## src/rtl/execute_pipe.sv

```systemverilog
// execute_pipe: registered execute stage with operand forwarding, 1-cycle ALU, iterative MUL and EX/MEM output register
// Ports: clk/reset (async, active-high); valid_in/ready_out upstream handshake;
// data1/data2/data3 rs1/rs2/imm; forwardM/forwardWB bypass values with 2-bit selectors;
// data2Selector picks imm as operand B; aluControl opcode; stall_in downstream hold;
// valid_out/aluOutput/data2AfterForward/N/Z/V/C registered results.
module execute_pipe #(
  parameter int WIDTH  = 8,
  parameter bit MUL_EN = 1'b1
) (
  input  logic             clk,
  input  logic             reset,
  input  logic             valid_in,
  output logic             ready_out,
  input  logic [WIDTH-1:0] data1,
  input  logic [WIDTH-1:0] data2,
  input  logic [WIDTH-1:0] data3,
  input  logic [WIDTH-1:0] forwardM,
  input  logic [WIDTH-1:0] forwardWB,
  input  logic [1:0]       data1ForwardSelector,
  input  logic [1:0]       data2ForwardSelector,
  input  logic             data2Selector,
  input  logic [2:0]       aluControl,
  input  logic             stall_in,
  output logic             valid_out,
  output logic [WIDTH-1:0] aluOutput,
  output logic [WIDTH-1:0] data2AfterForward,
  output logic             N,
  output logic             Z,
  output logic             V,
  output logic             C
);
  localparam int SW = $clog2(WIDTH);
  typedef enum logic {IDLE, MUL} state_t;
  state_t state, state_nx;
  logic [WIDTH-1:0] a, d2, b, r, mplier, mul_d2;
  logic [2*WIDTH-1:0] acc, mcand, prod;
  logic [SW-1:0] cnt, amt;
  logic c_f, v_f, out_free, accept, is_mul, mul_last;
  assign a = data1ForwardSelector == 2'b01 ? forwardWB :
             data1ForwardSelector == 2'b10 ? forwardM : data1;
  assign d2 = data2ForwardSelector == 2'b01 ? forwardWB :
              data2ForwardSelector == 2'b10 ? forwardM : data2;
  assign b = data2Selector ? data3 : d2;
  assign amt = b[SW-1:0];
  assign out_free = !(valid_out && stall_in);
  assign ready_out = (state == IDLE) && out_free;
  assign accept = valid_in && ready_out;
  assign is_mul = MUL_EN && (aluControl == 3'b111);
  assign mul_last = (state == MUL) && (cnt == '0);
  // final partial product folded in combinationally so the last iteration loads the output directly
  assign prod = acc + (mplier[0] ? mcand : '0);
  assign state_nx = (accept && is_mul) ? MUL : (mul_last && out_free) ? IDLE : state;
  always_comb begin
    r = '0;
    c_f = 1'b0;
    v_f = 1'b0;
    case (aluControl)
      3'b000: begin
        {c_f, r} = {1'b0, a} + {1'b0, b};
        v_f = (a[WIDTH-1] == b[WIDTH-1]) && (r[WIDTH-1] != a[WIDTH-1]);
      end
      3'b001: begin
        r = a - b;
        c_f = a >= b;
        v_f = (a[WIDTH-1] != b[WIDTH-1]) && (r[WIDTH-1] != a[WIDTH-1]);
      end
      3'b010: r = a & b;
      3'b011: r = a | b;
      3'b100: r = a ^ b;
      // the extra bit catches the last bit shifted out (0 for amount 0)
      3'b101: {c_f, r} = {1'b0, a} << amt;
      3'b110: {r, c_f} = {a, 1'b0} >> amt;
      default: r = '0;
    endcase
  end
  always_ff @(posedge clk or posedge reset) begin
    if (reset) begin
      state <= IDLE;
      valid_out <= 1'b0;
      aluOutput <= '0;
      data2AfterForward <= '0;
      {N, Z, V, C} <= 4'b0;
      acc <= '0;
      mcand <= '0;
      mplier <= '0;
      mul_d2 <= '0;
      cnt <= '0;
    end else begin
      state <= state_nx;
      if (accept && is_mul) begin
        acc <= '0;
        mcand <= {{WIDTH{1'b0}}, a};
        mplier <= b;
        mul_d2 <= d2;
        cnt <= SW'(WIDTH - 1);
      end else if (state == MUL && !mul_last) begin
        acc <= prod;
        mcand <= mcand << 1;
        mplier <= mplier >> 1;
        cnt <= cnt - 1'b1;
      end
      if (out_free) begin
        if (accept && !is_mul) begin
          valid_out <= 1'b1;
          aluOutput <= r;
          data2AfterForward <= d2;
          {N, Z, V, C} <= {r[WIDTH-1], r == '0, v_f, c_f};
        end else if (mul_last) begin
          valid_out <= 1'b1;
          aluOutput <= prod[WIDTH-1:0];
          data2AfterForward <= mul_d2;
          {N, Z, V, C} <= {prod[WIDTH-1], prod[WIDTH-1:0] == '0, 1'b0, |prod[2*WIDTH-1:WIDTH]};
        end else begin
          valid_out <= 1'b0;
        end
      end
    end
  end
endmodule

```

## config.mk

```make
export PLATFORM = asap7
export DESIGN_NAME = execute_pipe
export DESIGN_NICKNAME = d
export VERILOG_FILES = /design/src/rtl/execute_pipe.sv
export SDC_FILE = /design/constraint.sdc
export NUM_CORES = 1
export LEC_CHECK = 0
export ABC_AREA = 1
export BUFFER_PORTS_ARGS = -buffer_cell BUFx4_ASAP7_75t_R
export CAP_MARGIN = 10
export CORE_MARGIN = 1
export CORE_UTILIZATION = 30
export CORNER = TC
export DETAILED_ROUTE_END_ITERATION = 7
export GPL_TIMING_DRIVEN = 0
export PLACE_DENSITY = 0.47
export SLEW_MARGIN = 20
export SYNTH_ARGS = -nofsm -noshare
export SYNTH_HDL_FRONTEND = slang
export SYNTH_SLANG_ARGS = --single-unit
```

## constraint.sdc

```tcl
# times in ps, capacitances in fF
create_clock -name clk -period 520 [get_ports clk]
set_clock_uncertainty 10 [all_clocks]
set_input_delay 52 -clock clk [delete_from_list [all_inputs] [get_ports clk]]
set_output_delay 52 -clock clk [all_outputs]
set_load 5 [all_outputs]
```

# [Yosys cells after proc, flatten, opt, wreduce, memory -nomap -nowiden]
# Cells that the tools add are included.
[totals] wordCells=95 out_inout_bits=22 register_bits=73 inputBits=52
[op_classes] addsub=4 n_reduce_logical=22 order_cmp=1 n_shift=2 bitwise_logic=5 n_eq_ne=15 n_mux=33
[op_table] cell="8-bit 2-to-1 mux" n=11
[op_table] cell="16-bit 2-to-1 mux" n=5
[op_table] cell="8-bit one-hot mux with 7 select lines" n=1
[op_table] cell="16-bit adder" n=1
[op_table] cell="8-bit logical NOT" n=2
[op_table] cell="3-bit equality test, second input constant" n=4
[op_table] cell="1-bit 2-to-1 mux" n=12
[op_table] cell="1-bit logical AND" n=10
[op_table] cell="8-bit by 8-bit adder with 9-bit output" n=1
[op_table] cell="8-bit by 3-bit << shifter with 9-bit output" n=1
[op_table] cell="9-bit by 3-bit >> shifter with 9-bit output" n=1
[op_table] cell="8-bit AND" n=1
[op_table] cell="8-bit greater-or-equal comparator" n=1
[op_table] cell="8-bit bitwise OR" n=1
[op_table] cell="8-bit OR reduction" n=1
[op_table] cell="8-bit subtractor" n=1
[op_table] cell="8-bit XOR" n=1
[op_table] cell="3-bit by 2-bit equality test with 1-bit output, second input constant" n=2
[op_table] cell="3-bit logical NOT" n=2
[op_table] cell="3-bit 2-to-1 mux" n=2
[op_table] cell="2-bit nonzero test" n=3
[op_table] cell="2-bit by 1-bit equality test with 1-bit output, second input constant" n=2
[op_table] cell="2-bit equality test, second input constant" n=2
[op_table] cell="1-bit one-hot mux with 4 select lines" n=1
[op_table] cell="other kinds (8)" n=13

# [Longest topological paths before layout]
# Gate-level depths: netlist of run 1.
[depth] ltp_word=9 ltp_mapped=23 depth_no_buf=21

# [Least setup slack after synthesis of run 1]
# Ideal clock, no wire load.
[synth_path] path_type="in2reg" from="in data2ForwardSelector[1]" to="reg Z" arrival_ps=516.4 setup_ps=22.2 n_path_buf=3 t_required_ps=487.8 setup_slack_ps=-28.6 cell_stages=23 cell_sequence="BUFx6f -> INVx3 -> NAND2x2 -> BUFx6f -> OAI21x1 -> OAI21x1 -> NAND2x2 -> NAND2x1 -> NOR2x1 -> FAx1 -> NAND3x1 -> NAND2x1 -> AO21x1 -> BUFx3 -> FAx1 -> NOR2x1 -> AOI21x1 -> OAI21x1 -> NOR2x1 -> NAND3x1 -> AOI21x1 -> NAND3x1 -> AOI21x1"
[synth_via] elab_chain_len=8 word_cells_on_any_way=15 cone_classes="add/sub: 2; eq/ne: 2; shift: 2; mux: 5; bitwise: 3; reduce/logical: 1"
[synth_lines] item="start, declared" line_no="20" rtl="input logic [1:0] data2ForwardSelector,"
[synth_lines] item="2-bit equality test" line_no="42" rtl="data2ForwardSelector == 2'b10 ? forwardM : data2;"
[synth_lines] item="8-bit 2-to-1 mux" line_no="42"
[synth_lines] item="8-bit 2-to-1 mux *" line_no="41" rtl="assign d2 = data2ForwardSelector == 2'b01 ? forwardWB :"
[synth_lines] item="8-bit 2-to-1 mux *" line_no="43" rtl="assign b = data2Selector ? data3 : d2;"
[synth_lines] item="8-bit subtractor, or another cell as far along" line_no="63" rtl="r = a - b;"
[synth_lines] item="8-bit one-hot mux with 7 select lines *" line_no="57" rtl="case (aluControl)"
[synth_lines] item="8-bit logical NOT *" line_no="107" rtl="{N, Z, V, C} <= {r[WIDTH-1], r == '0, v_f, c_f};"
[synth_lines] item="1-bit 2-to-1 mux *" line_no="103" rtl="if (accept && !is_mul) begin"
[synth_lines] item="end signal, assigned" line_no="107"
[synth_lines] item="end signal, assigned" line_no="112" rtl="{N, Z, V, C} <= {prod[WIDTH-1], prod[WIDTH-1:0] == '0, 1'b0, |prod[2*WIDTH-1:WIDTH]};"
[synth_lines] item="end, declared" line_no="28" rtl="output logic Z,"
# Every way passes the cells marked *; elsewhere a longest branch is shown, timed or not.
# A chain may end at the register's enable or synchronous reset.

# [Worst setup path in the final report of run 1]
[layout_path] from="in data1ForwardSelector[0]" to="reg aluOutput[7]"
[layout_via] elab_chain_len=6 word_cells_on_any_way=13 cone_classes="add/sub: 2; eq/ne: 2; shift: 2; mux: 4; bitwise: 3"
[layout_lines] item="start, declared" line_no="19" rtl="input logic [1:0] data1ForwardSelector,"
[layout_lines] item="2-bit equality test" line_no="40" rtl="data1ForwardSelector == 2'b10 ? forwardM : data1;"
[layout_lines] item="8-bit 2-to-1 mux" line_no="40"
[layout_lines] item="8-bit 2-to-1 mux *" line_no="39" rtl="assign a = data1ForwardSelector == 2'b01 ? forwardWB :"
[layout_lines] item="8-bit subtractor, or another cell as far along" line_no="63"
[layout_lines] item="8-bit one-hot mux with 7 select lines *" line_no="57"
[layout_lines] item="8-bit 2-to-1 mux *" line_no="103"
[layout_lines] item="end signal, assigned" line_no="105" rtl="aluOutput <= r;"
[layout_lines] item="end signal, assigned" line_no="110" rtl="aluOutput <= prod[WIDTH-1:0];"
[layout_lines] item="end, declared" line_no="25" rtl="output logic [WIDTH-1:0] aluOutput,"
# Marks and branches as above.

==> results.json, run 1 <==
{
  "ant_nets": 0,
  "power_frac_seq_pct": 27.6,
  "switching_share_pct": 45.88,
  "initial_core_util_pct": 30.23,
  "io_buffers": 72,
  "synth_area_sq_um": 105.2,
  "max_stage_delay_ps": 46,
  "cp_max_fo": 7,
  "period_share_pct": 96.34,
  "hold_path.class": "in -> async",
  "final_cells": 1247,
  "critical-path-top-delay-family": "compound AO/OA/AOI/OAI gates",
  "post-place-cells": 1179,
  "root_buffer": "BUFx4",
  "nFillCells": 1825,
  "multi_input_area_sq_um": 68.15,
  "wl_m2_um": 1177,
  "setup_violations": 0,
  "period_needed_ps": 500.9,
  "cts_tree": "done",
  "numCtsBuffers": 9,
  "drive_above_1_share_pct": 27.23,
  "fin_nets": 1163,
  "r2r_slack_ps": 53,
  "yosys_most_used_dff": "DFFASRHQNx1",
  "yosysTopAreaCell": "DFFASRHQNx1",
  "core_sq_um": 348.1,
  "slew-limit-headroom_pct": 60.44,
  "netlist_instances": 896,
  "drtPass1Iterations": 4,
  "clk_path_buf_depth": 2,
  "row_count": 69,
  "grt_pass1_wl_um": 4233,
  "combPwrFrac_pct": 62.4,
  "grt_overflow": 0,
  "hpwlAfterDp_um": 2333,
  "p_per_area_nw_per_um2": 8171,
  "synth_seq_cells": 72,
  "grt_start_max_net_pins": 29,
  "fin_util_pct": 36.64,
  "io_pins": 74,
  "grt_pass1_vias": 7659,
  "die_y_um": 20.73,
  "status": "complete, no violations",
  "ys_types": 41,
  "critical_path_required_ps": 554,
  "wl_m3_um": 1438,
  "final_max_slew_viol_count": 0,
  "worst_setup_path_start_kind": "input port",
  "path_clk_slew_ps": 23,
  "worstSetupEndpointType": "flop",
  "fmax_ghz": 1.996,
  "switching_power_mw": 0.4781,
  "die_area_sq_um": 429.6,
  "worstSkewPairLatency_ps": 64,
  "vias": 8503,
  "critPathArrivalTime_ps": 535,
  "postSynthAreaPerCell_sq_um": 0.1174,
  "drv_cap": 0,
  "setup_tns_ps": 0,
  "drc_errors": 0,
  "crit_buf_inv": 6,
  "synth-seq-area-share_pct": 25.94,
  "cts_sinks": 72,
  "viasPerCell": 6.819,
  "final_common_cell": "INVx1",
  "grt_use_total_pct": 7.896,
  "area_growth_pct": 21.23,
  "m4WireLength_um": 145,
  "wl_um": 2821,
  "die_w_um": 20.73,
  "worst_slew_pin_slew_ps": 126.6,
  "synth_top_area_share_pct": 25.94,
  "finalHoldViolCount": 0,
  "drt-initial-drc-count": 122,
  "internal-power_mw": 0.5639,
  "peakVddDrop_mv": 2.006,
  "regArea_sq_um": 27.29,
  "diodes": 0,
  "crit_type": "in -> reg",
  "slowest_stage": "FAx1",
  "power_leakage_nw": 93.73,
  "wl_per_cell_um": 2.262,
  "power.share.clock_pct": 10.0,
  "cts_max_level": 3,
  "async_flop_share_pct": 100.0,
  "final_cell_mix": "150 x INVx1, 92 x NOR2x1, 80 x OAI21x1, 80 x BUFx4, 79 x AOI21x1",
  "gp_congestion": 0.5587,
  "path_cells": "BUFx4 -> INVx2 -> NOR2x2 -> AO21x1 -> OAI21x1 -> INVx2 -> NOR2x2 -> BUFx6f -> NOR2x2 -> NAND2x1 -> AOI21x1 -> AO21x1 -> BUFx3 -> FAx1 -> NOR2x1 -> AOI21x1 -> OAI21x1 -> NOR2x1 -> NAND3x1 -> AOI21x1 -> BUFx3 -> OAI21x1",
  "ys_warn_count": 1,
  "yosys-top-cells-area": "DFFASRHQNx1 26%, OAI21x1 8.9%, AOI21x1 8.8%"
}
[through the flow]
step | hold WS, ps | setup slack [ps] | instance area [sq um] | total power, mW
2_1_floorplan | 44.30 | -11.69 | 108.6 | 0.7954
3_3_place_gp | 45.90 | -121.8 | 120.0 | 0.9282
3_5_place_dp | 46.28 | -119.7 | 120.6 | 0.9291
4_1_cts | 6.774 | 1.327 | 123.8 | 1.038
5_1_grt | 6.427 | -1.046 | 127.5 | 1.087
6_report | 8.107 | 19.05 | 127.5 | 1.042
[state kept, by name (all words and copies together) (netlist names)]
name	flops
acc	16
mcand	16
aluOutput	8
data2AfterForward	8
mplier	8
mul_d2	8
cnt	3
C	1
V	1
Z	1
state	1
valid_out	1
[metal layers]
layer | vias up | part of all wire, % | global-route usage [%]
M1 | 3294 | - | -
M2 | 4820 | 42 | 18.77
M3 | 331 | 51 | 16.71
M4 | 58 | 5.1 | 1.119
M5 | 0 | 2.1 | 1.514
M6 | 0 | 0 | 0
M7 | - | 0 | 0
[synthesized netlist by cell type, drive strengths merged, types with 2 or more instances]
library cell and number:
AO21 63, FA 6, BUF 31, OR2 4, NOR2 99, NAND3 18
XOR2 17, OR3 15, MAJ 3, OA21 21, OAI21 80, DFFASRHQN 72
OAI22 8, AOI21 79, AND2 42, AND3 18, AO32 28, AOI22 9
AO22 8, NOR3 7, AO221 6, NAND2 86, AOI211 2, INV 168
[worst paths after layout]
kind / start / endpoint / cells after the start
max in group asynchronous: reset / mcand[10] / 5
setup reg to reg: mplier[0] / C / 15
min in group clk: stall_in / valid_out / 3
hold reg to reg: acc[1] / acc[1] / 1
setup / recovery: data1ForwardSelector[0] / aluOutput[7] / 22
hold / removal: reset / mul_d2[2] / 3
[kinds of logic after synthesis]
logic type               after synthesis  synth area share [%]
flip-flops                            72                 25.94
buffers and inverters                199                 9.839
XOR/XNOR                              17                 2.605
other                                  1               0.04157
AO/OA/AOI/OAI                        308                 33.19
adder cells (fa/ha/maj)                9                 1.538
AND/OR/NAND/NOR                      290                 26.84
[timing repair]
item	CTS	global route
cloned	0	1
hold buffers	1	0
pin swaps	11	22
setup endpoints to repair	2	2
setup buffers	15	36
endpoints found under the hold margin	17	0
resized for setup	5	9
[power by group through the flow]
stage	sequential, mW	combinational [mW]	clock, mW
after floorplan	0.288	0.507	0
after global placement	0.293	0.635	0
after detailed placement	0.293	0.636	0
after CTS	0.288	0.644	0.106
after global routing	0.292	0.685	0.110
final	0.288	0.650	0.104
[worst min-delay path: cells and delay by family]
family | cells | cell delay [ps]
buf+inv | 3 | 63
[layout make-up]
| class | instances | area share [%] |
|---|---|---|
| Tie cell | 72 | 2.469 |
| Clock buffer | 13 | 1.052 |
| Sequential cell | 72 | 21.40 |
| Inverter | 168 | 6.104 |
| Tap cell | 138 | 3.155 |
| Buffer | 31 | 2.286 |
| Timing Repair Buffer | 126 | 9.968 |
| Multi-Input combinational cell | 625 | 53.43 |
| Clock inverter | 2 | 0.1372 |
Note: power is estimated with default switching activity, not from simulation.
==> run 2: changes to the inputs <==
--- a/config.mk
+++ b/config.mk
@@ -5,7 +5,6 @@
 export SDC_FILE = /design/constraint.sdc
 export NUM_CORES = 1
 export LEC_CHECK = 0
-export ABC_AREA = 1
 export BUFFER_PORTS_ARGS = -buffer_cell BUFx4_ASAP7_75t_R
 export CAP_MARGIN = 10
 export CORE_MARGIN = 1
==> results.json, run 2 <==
{
  "max_stage_delay_ps": 63,
  "postSynthAreaPerCell_sq_um": 0.1243,
  "violations": "negative setup slack",
  "period_needed_ps": 559.5,
  "grt_use_total_pct": 8.111,
  "ys_types": 42,
  "path_clk_slew_ps": 24,
  "drive_above_1_share_pct": 38.82,
  "whs_path_depth": 2,
  "slowest_stage": "DFFASRHQNx1",
  "initial_core_util_pct": 30.22,
  "die_area_sq_um": 429.5,
  "status": "finished with violations",
  "drt-initial-drc-count": 209,
  "power_leakage_nw": 92.52,
  "viasPerCell": 7.451,
  "numCtsBuffers": 9,
  "wl_per_cell_um": 2.516,
  "p_per_area_nw_per_um2": 9590,
  "cts_sinks": 72,
  "worst_setup_path_start_kind": "flop",
  "fin_nets": 1074,
  "final_max_slew_viol_count": 0,
  "row_count": 69,
  "area_growth_pct": 18.52,
  "grt_start_max_net_pins": 38,
  "drc_errors": 0,
  "vias": 8628,
  "hold_path_end": "valid_out",
  "worstSkewPairLatency_ps": 65,
  "gp_congestion": 0.5944,
  "yosys_most_used_dff": "DFFASRHQNx1",
  "cts_tree": "done",
  "grt_pass1_wl_um": 4378,
  "rsz0062_at_grt": "true",
  "crit_type": "reg -> reg",
  "cts_max_level": 3,
  "setup_tns_ps": -39.55,
  "root_buffer": "BUFx4",
  "nFillCells": 1776,
  "worst_slew_pin_slew_ps": 96.69,
  "hp-start": "stall_in",
  "cp_max_fo": 3,
  "core_sq_um": 348.1,
  "period_share_pct": 107.6,
  "wl_um": 2913,
  "synth_most_common_cell": "INVx1",
  "hpwlAfterDp_um": 2304,
  "io_buffers": 71,
  "synth-seq-area-share_pct": 25.95,
  "die_w_um": 20.73,
  "layout_setup_ws_ps": -39.55,
  "async_flop_share_pct": 100.0,
  "hold_path.class": "in -> reg",
  "diodes": 0,
  "r2r-end": "C",
  "netlist_instances": 846,
  "synth_top_area_share_pct": 25.95,
  "peakVddDrop_mv": 2.435,
  "r2r_slack_ps": -40,
  "yosysTopAreaCell": "DFFASRHQNx1",
  "clk_path_buf_depth": 2,
  "drv_cap": 0,
  "critical_path_required_ps": 571,
  "critical-path-top-delay-family": "simple AND/OR/NAND/NOR gates",
  "post-place-cells": 1128,
  "setup_violations": 1,
  "slew-limit-headroom_pct": 69.78,
  "path_cells": "BUFx6f -> BUFx12f -> OR3x1 -> INVx2 -> FAx1 -> OR2x2 -> OR5x1 -> AO33x2 -> AO221x1 -> AND3x1 -> XOR2x2 -> XNOR2x2 -> OR5x1 -> OR4x1 -> AO221x1",
  "final_common_cell": "BUFx4",
  "synth_area_sq_um": 105.2,
  "final_cells": 1158,
  "crit_buf_inv": 3,
  "critPathArrivalTime_ps": 611,
  "grt_overflow": 0,
  "worstSetupEndpointType": "flop",
  "grt_pass1_vias": 7568,
  "yosys-top-cells-area": "DFFASRHQNx1 26%, AO21x1 5.2%, NAND2x1 5.1%",
  "fmax_ghz": 1.787,
  "synth_top_cells_by_count": "80 x INVx1, 72 x DFFASRHQNx1, 62 x AO21x1",
  "die_y_um": 20.73,
  "largestRegisters": "acc x16, mcand x16",
  "final_cell_mix": "80 x BUFx4, 76 x INVx1, 72 x DFFASRHQNx1, 72 x TIEHIx1, 62 x AO21x1",
  "fin_util_pct": 35.82,
  "drtPass1Iterations": 4,
  "power_mw": 1.196,
  "hold_ws_ps": 4.154,
  "finalHoldViolCount": 0,
  "ant_nets": 0,
  "ys_warn_count": 1,
  "worst_r2r_startpoint": "mplier[0]",
  "worstRegToRegCells": 15,
  "io_pins": 74,
  "synth_seq_cells": 72
}
-- run 2: cell count changes in the layout (fill, tap and decap cells not counted), sizes merged, moves of 18 or more --
cell / change
NOR2: -55
OR3: +27
OA211: +39
NAND2: -26
AOI21: -49
AND3: +19
XNOR2: +35
OAI21: -42
INV: -83
OR2: +27
NAND3: -18
-- run 2: cell families after synthesis --
family | count (synthesis) | synth area share, %
AOI/OAI and AO/OA | 282 | 32.70
xor gates and xnor gates | 39 | 6.001
adders and majority gates | 20 | 2.911
buffers and inverters | 144 | 7.928
DFF | 72 | 25.95
other | 1 | 0.04158
and+or+nand+nor | 288 | 24.48
-- run 2: layout make-up --
| cell class | count | area (sq um) | area share [%] |
|---|---|---|---|
| clock inverter | 4 | 0.3499 | 0.2807 |
| sequential | 72 | 27.29 | 21.89 |
| tap | 138 | 4.024 | 3.228 |
| clock buffer | 11 | 1.196 | 0.9589 |
| tie | 72 | 3.149 | 2.526 |
| inverter | 83 | 3.835 | 3.076 |
| multi-input combinational | 629 | 69.93 | 56.09 |
| timing repair buffer | 92 | 9.710 | 7.789 |
| buffer | 57 | 5.190 | 4.163 |
-- run 2: report_power, final --
group          total [mW]  leakage [nW]  switching (mW)  internal [mW]
clock               0.108          1.86          0.0628         0.0449
combinational       0.764          78.5           0.402          0.362
sequential          0.324          12.1          0.0656          0.258
-- run 2: worst max path at each step --
stage,startpoint,endpoint,slack (ps),cells after the start
2_1_floorplan,mplier[0],C,-36,17
3_3_place_gp,mplier[0],C,-98,17
3_5_place_dp,data2ForwardSelector[1],aluOutput[7],-97,18
4_1_cts,mplier[0],C,-43,15
5_1_grt,mplier[0],C,-53,15
6_report,mplier[0],C,-40,15
-- run 2: per-stage QoR --
step	setup slack (ps)	instance area (sq um)
after floorplan	-35.87	110.1
after global placement	-97.72	121.3
after detailed placement	-96.93	122.0
after CTS	-43.30	123.7
after global routing	-52.75	124.7
final	-39.55	124.7
-- run 2: repair_timing --
item / 4_1_cts / 5_1_grt
pin swaps: 11 / 10
cloned: 0 / 0
hold endpoints to repair: 17 / 0
setup buffers: 7 / 11
gates resized for setup: 5 / 6
hold buffers: 1 / 0
endpoints found under the setup margin: 5 / 2
-- run 2: routing by layer --
metal  vias up  wire length, um  GRT usage, %
M5           0               44         1.044
M3         424             1337         15.19
M7           -                0             0
M6           0                0             0
M1        3250                -             -
M4          38              217         2.282
M2        4916             1313         21.04
==> run 3: changes to the inputs <==
--- a/config.mk
+++ b/config.mk
@@ -10,9 +10,10 @@
 export CORE_MARGIN = 1
 export CORE_UTILIZATION = 30
 export CORNER = TC
+export CTS_BUF_LIST = BUFx16f_ASAP7_75t_R
 export DETAILED_ROUTE_END_ITERATION = 7
 export GPL_TIMING_DRIVEN = 0
-export PLACE_DENSITY = 0.47
+export PLACE_DENSITY = 0.55
 export SLEW_MARGIN = 20
 export SYNTH_ARGS = -nofsm -noshare
 export SYNTH_HDL_FRONTEND = slang
==> results.json, run 3 (synthesized netlist as in run 2, its figures left out) <==
{
  "status": "finished with violations",
  "violations": "negative setup slack",
  "core_sq_um": 348.1,
  "die_w_um": 20.73,
  "final_max_slew_viol_count": 0,
  "drt-initial-drc-count": 202,
  "final_cells": 1163,
  "final_cell_mix": "75 x INVx1, 72 x DFFASRHQNx1, 72 x TIEHIx1",
  "period_needed_ps": 545.4,
  "wl_m3_um": 1326,
  "hold_ws_ps": 4.971,
  "path_cells": "BUFx6f -> BUFx12f -> OR3x1 -> INVx2 -> FAx1 -> OR2x2 -> OR5x1 -> AO33x2 -> AO221x1 -> AND3x1 -> XOR2x2 -> XNOR2x2 -> OR5x1 -> OR4x1 -> AO221x1",
  "period_share_pct": 104.9,
  "slew-limit-headroom_pct": 72.13,
  "gp_congestion": 0.5534,
  "power_frac_seq_pct": 25.2,
  "largestRegisters": "acc x16, mcand x16",
  "final_common_cell": "INVx1",
  "worst_slew_pin_slew_ps": 89.18,
  "finalHoldViolCount": 0,
  "die_y_um": 20.73,
  "cp_max_fo": 3,
  "power_leakage_nw": 96.42,
  "ant_nets": 0,
  "wl_per_cell_um": 2.396,
  "numCtsBuffers": 9,
  "clk_path_buf_depth": 2,
  "switching_power_mw": 0.5438,
  "setup_violations": 1,
  "setup_tns_ps": -25.38,
  "rsz0062_at_grt": "true",
  "hold_path.class": "in -> async",
  "worst_setup_path_start_kind": "flop",
  "die_area_sq_um": 429.5,
  "diodes": 0,
  "power.share.clock_pct": 15.7,
  "internal-power_mw": 0.7477,
  "cts_sinks": 72,
  "vias": 8749,
  "worstSkewPairLatency_ps": 48,
  "fin_nets": 1078,
  "combPwrFrac_pct": 59.1,
  "drive_above_1_share_pct": 39.22,
  "initial_core_util_pct": 30.22,
  "grt_pass1_wl_um": 4240,
  "row_count": 69,
  "max_stage_delay_ps": 59,
  "wl_um": 2786,
  "post-place-cells": 1128,
  "drv_cap": 0,
  "io_pins": 74,
  "cts_tree": "done",
  "worstSetupEndpointType": "flop",
  "grt_overflow": 0,
  "fmax_ghz": 1.834,
  "drtPass1Iterations": 4,
  "path_clk_slew_ps": 11,
  "grt_use_total_pct": 7.725,
  "power_mw": 1.292,
  "grt_start_max_net_pins": 38,
  "root_buffer": "BUFx16f",
  "wl_m2_um": 1172,
  "cts_max_level": 3,
  "critical_path_required_ps": 552,
  "m4WireLength_um": 255,
  "nFillCells": 1757,
  "hpwlAfterDp_um": 2217,
  "slowest_stage": "DFFASRHQNx1",
  "viasPerCell": 7.523,
  "io_buffers": 71,
  "grt_pass1_vias": 7637,
  "crit_type": "reg -> reg",
  "critPathArrivalTime_ps": 578,
  "p_per_area_nw_per_um2": 10170,
  "switching_share_pct": 42.10,
  "peakVddDrop_mv": 3.810,
  "area_growth_pct": 20.69,
  "drc_errors": 0,
  "layout_setup_ws_ps": -25.38
}
## run 3: area by class of cell
cell class | instances | area, sq um | area share [%]
multi-input cells | 629 | 69.93 | 55.08
repair buffers | 98 | 10.28 | 8.096
inverters | 83 | 3.878 | 3.055
well taps | 138 | 4.024 | 3.169
clock inverters | 7 | 0.5686 | 0.4479
flip-flops and latches | 72 | 27.29 | 21.50
clock buffers | 9 | 2.887 | 2.274
tie cells | 72 | 3.149 | 2.480
plain buffers | 55 | 4.957 | 3.904
## run 3: through the flow
step	area [sq um]	utilization [%]	setup slack, ps
after global placement	121.3	34.85	-92.97
final	127.0	36.47	-25.38
after CTS	126.4	36.32	-31.57
after global routing	127.0	36.47	-36.30
after detailed placement	122.0	35.05	-95.09
after floorplan	110.1	-	-35.87
## run 3: power by group through the flow
stage | combinational (mW) | clock, mW | sequential, mW
after floorplan | 0.633 | 0 | 0.319
after detailed placement | 0.769 | 0 | 0.329
after global routing | 0.799 | 0.210 | 0.332
after CTS | 0.763 | 0.205 | 0.326
after global placement | 0.765 | 0 | 0.329
final | 0.763 | 0.202 | 0.326
## run 3: worst max-delay path: cells and delay by family, from the launching register on
kind / cells / cell delay [ps]
compound gates: 3 / 112
xor+xnor: 2 / 70
fa+ha+maj: 1 / 23
buf+inv: 3 / 55
flops: 1 / 59
simple gates: 6 / 208
## run 3: metal layers
layer  GRT usage, %  vias up  part of all wire, %
M5           0.9968        0                  1.1
M7                0        -                    0
M3            15.15      465                   48
M4            2.093       27                  9.2
M6                0        0                    0
M2            19.31     4996                   42
M1                -     3261                    -
## run 3: what timing repair did
action	CTS	global route
cloned	0	0
resized for setup	15	7
hold buffers	0	0
setup buffers	14	11
endpoints found under the setup margin	5	3
pin swaps	15	14
## run 3: final timing paths
check | from | slack [ps] | endpoint | cells after the start
worst max-delay path | mplier[0] | -25 | C | 15
worst min-delay path | reset | 5 | acc[13] | 2
worst max register to register | mplier[0] | -25 | C | 15
worst min register to register | mul_d2[0] | 48 | data2AfterForward[0] | 1
max in group asynchronous | reset | 440 | mul_d2[4] | 3
min in group clk | stall_in | 26 | valid_out | 2
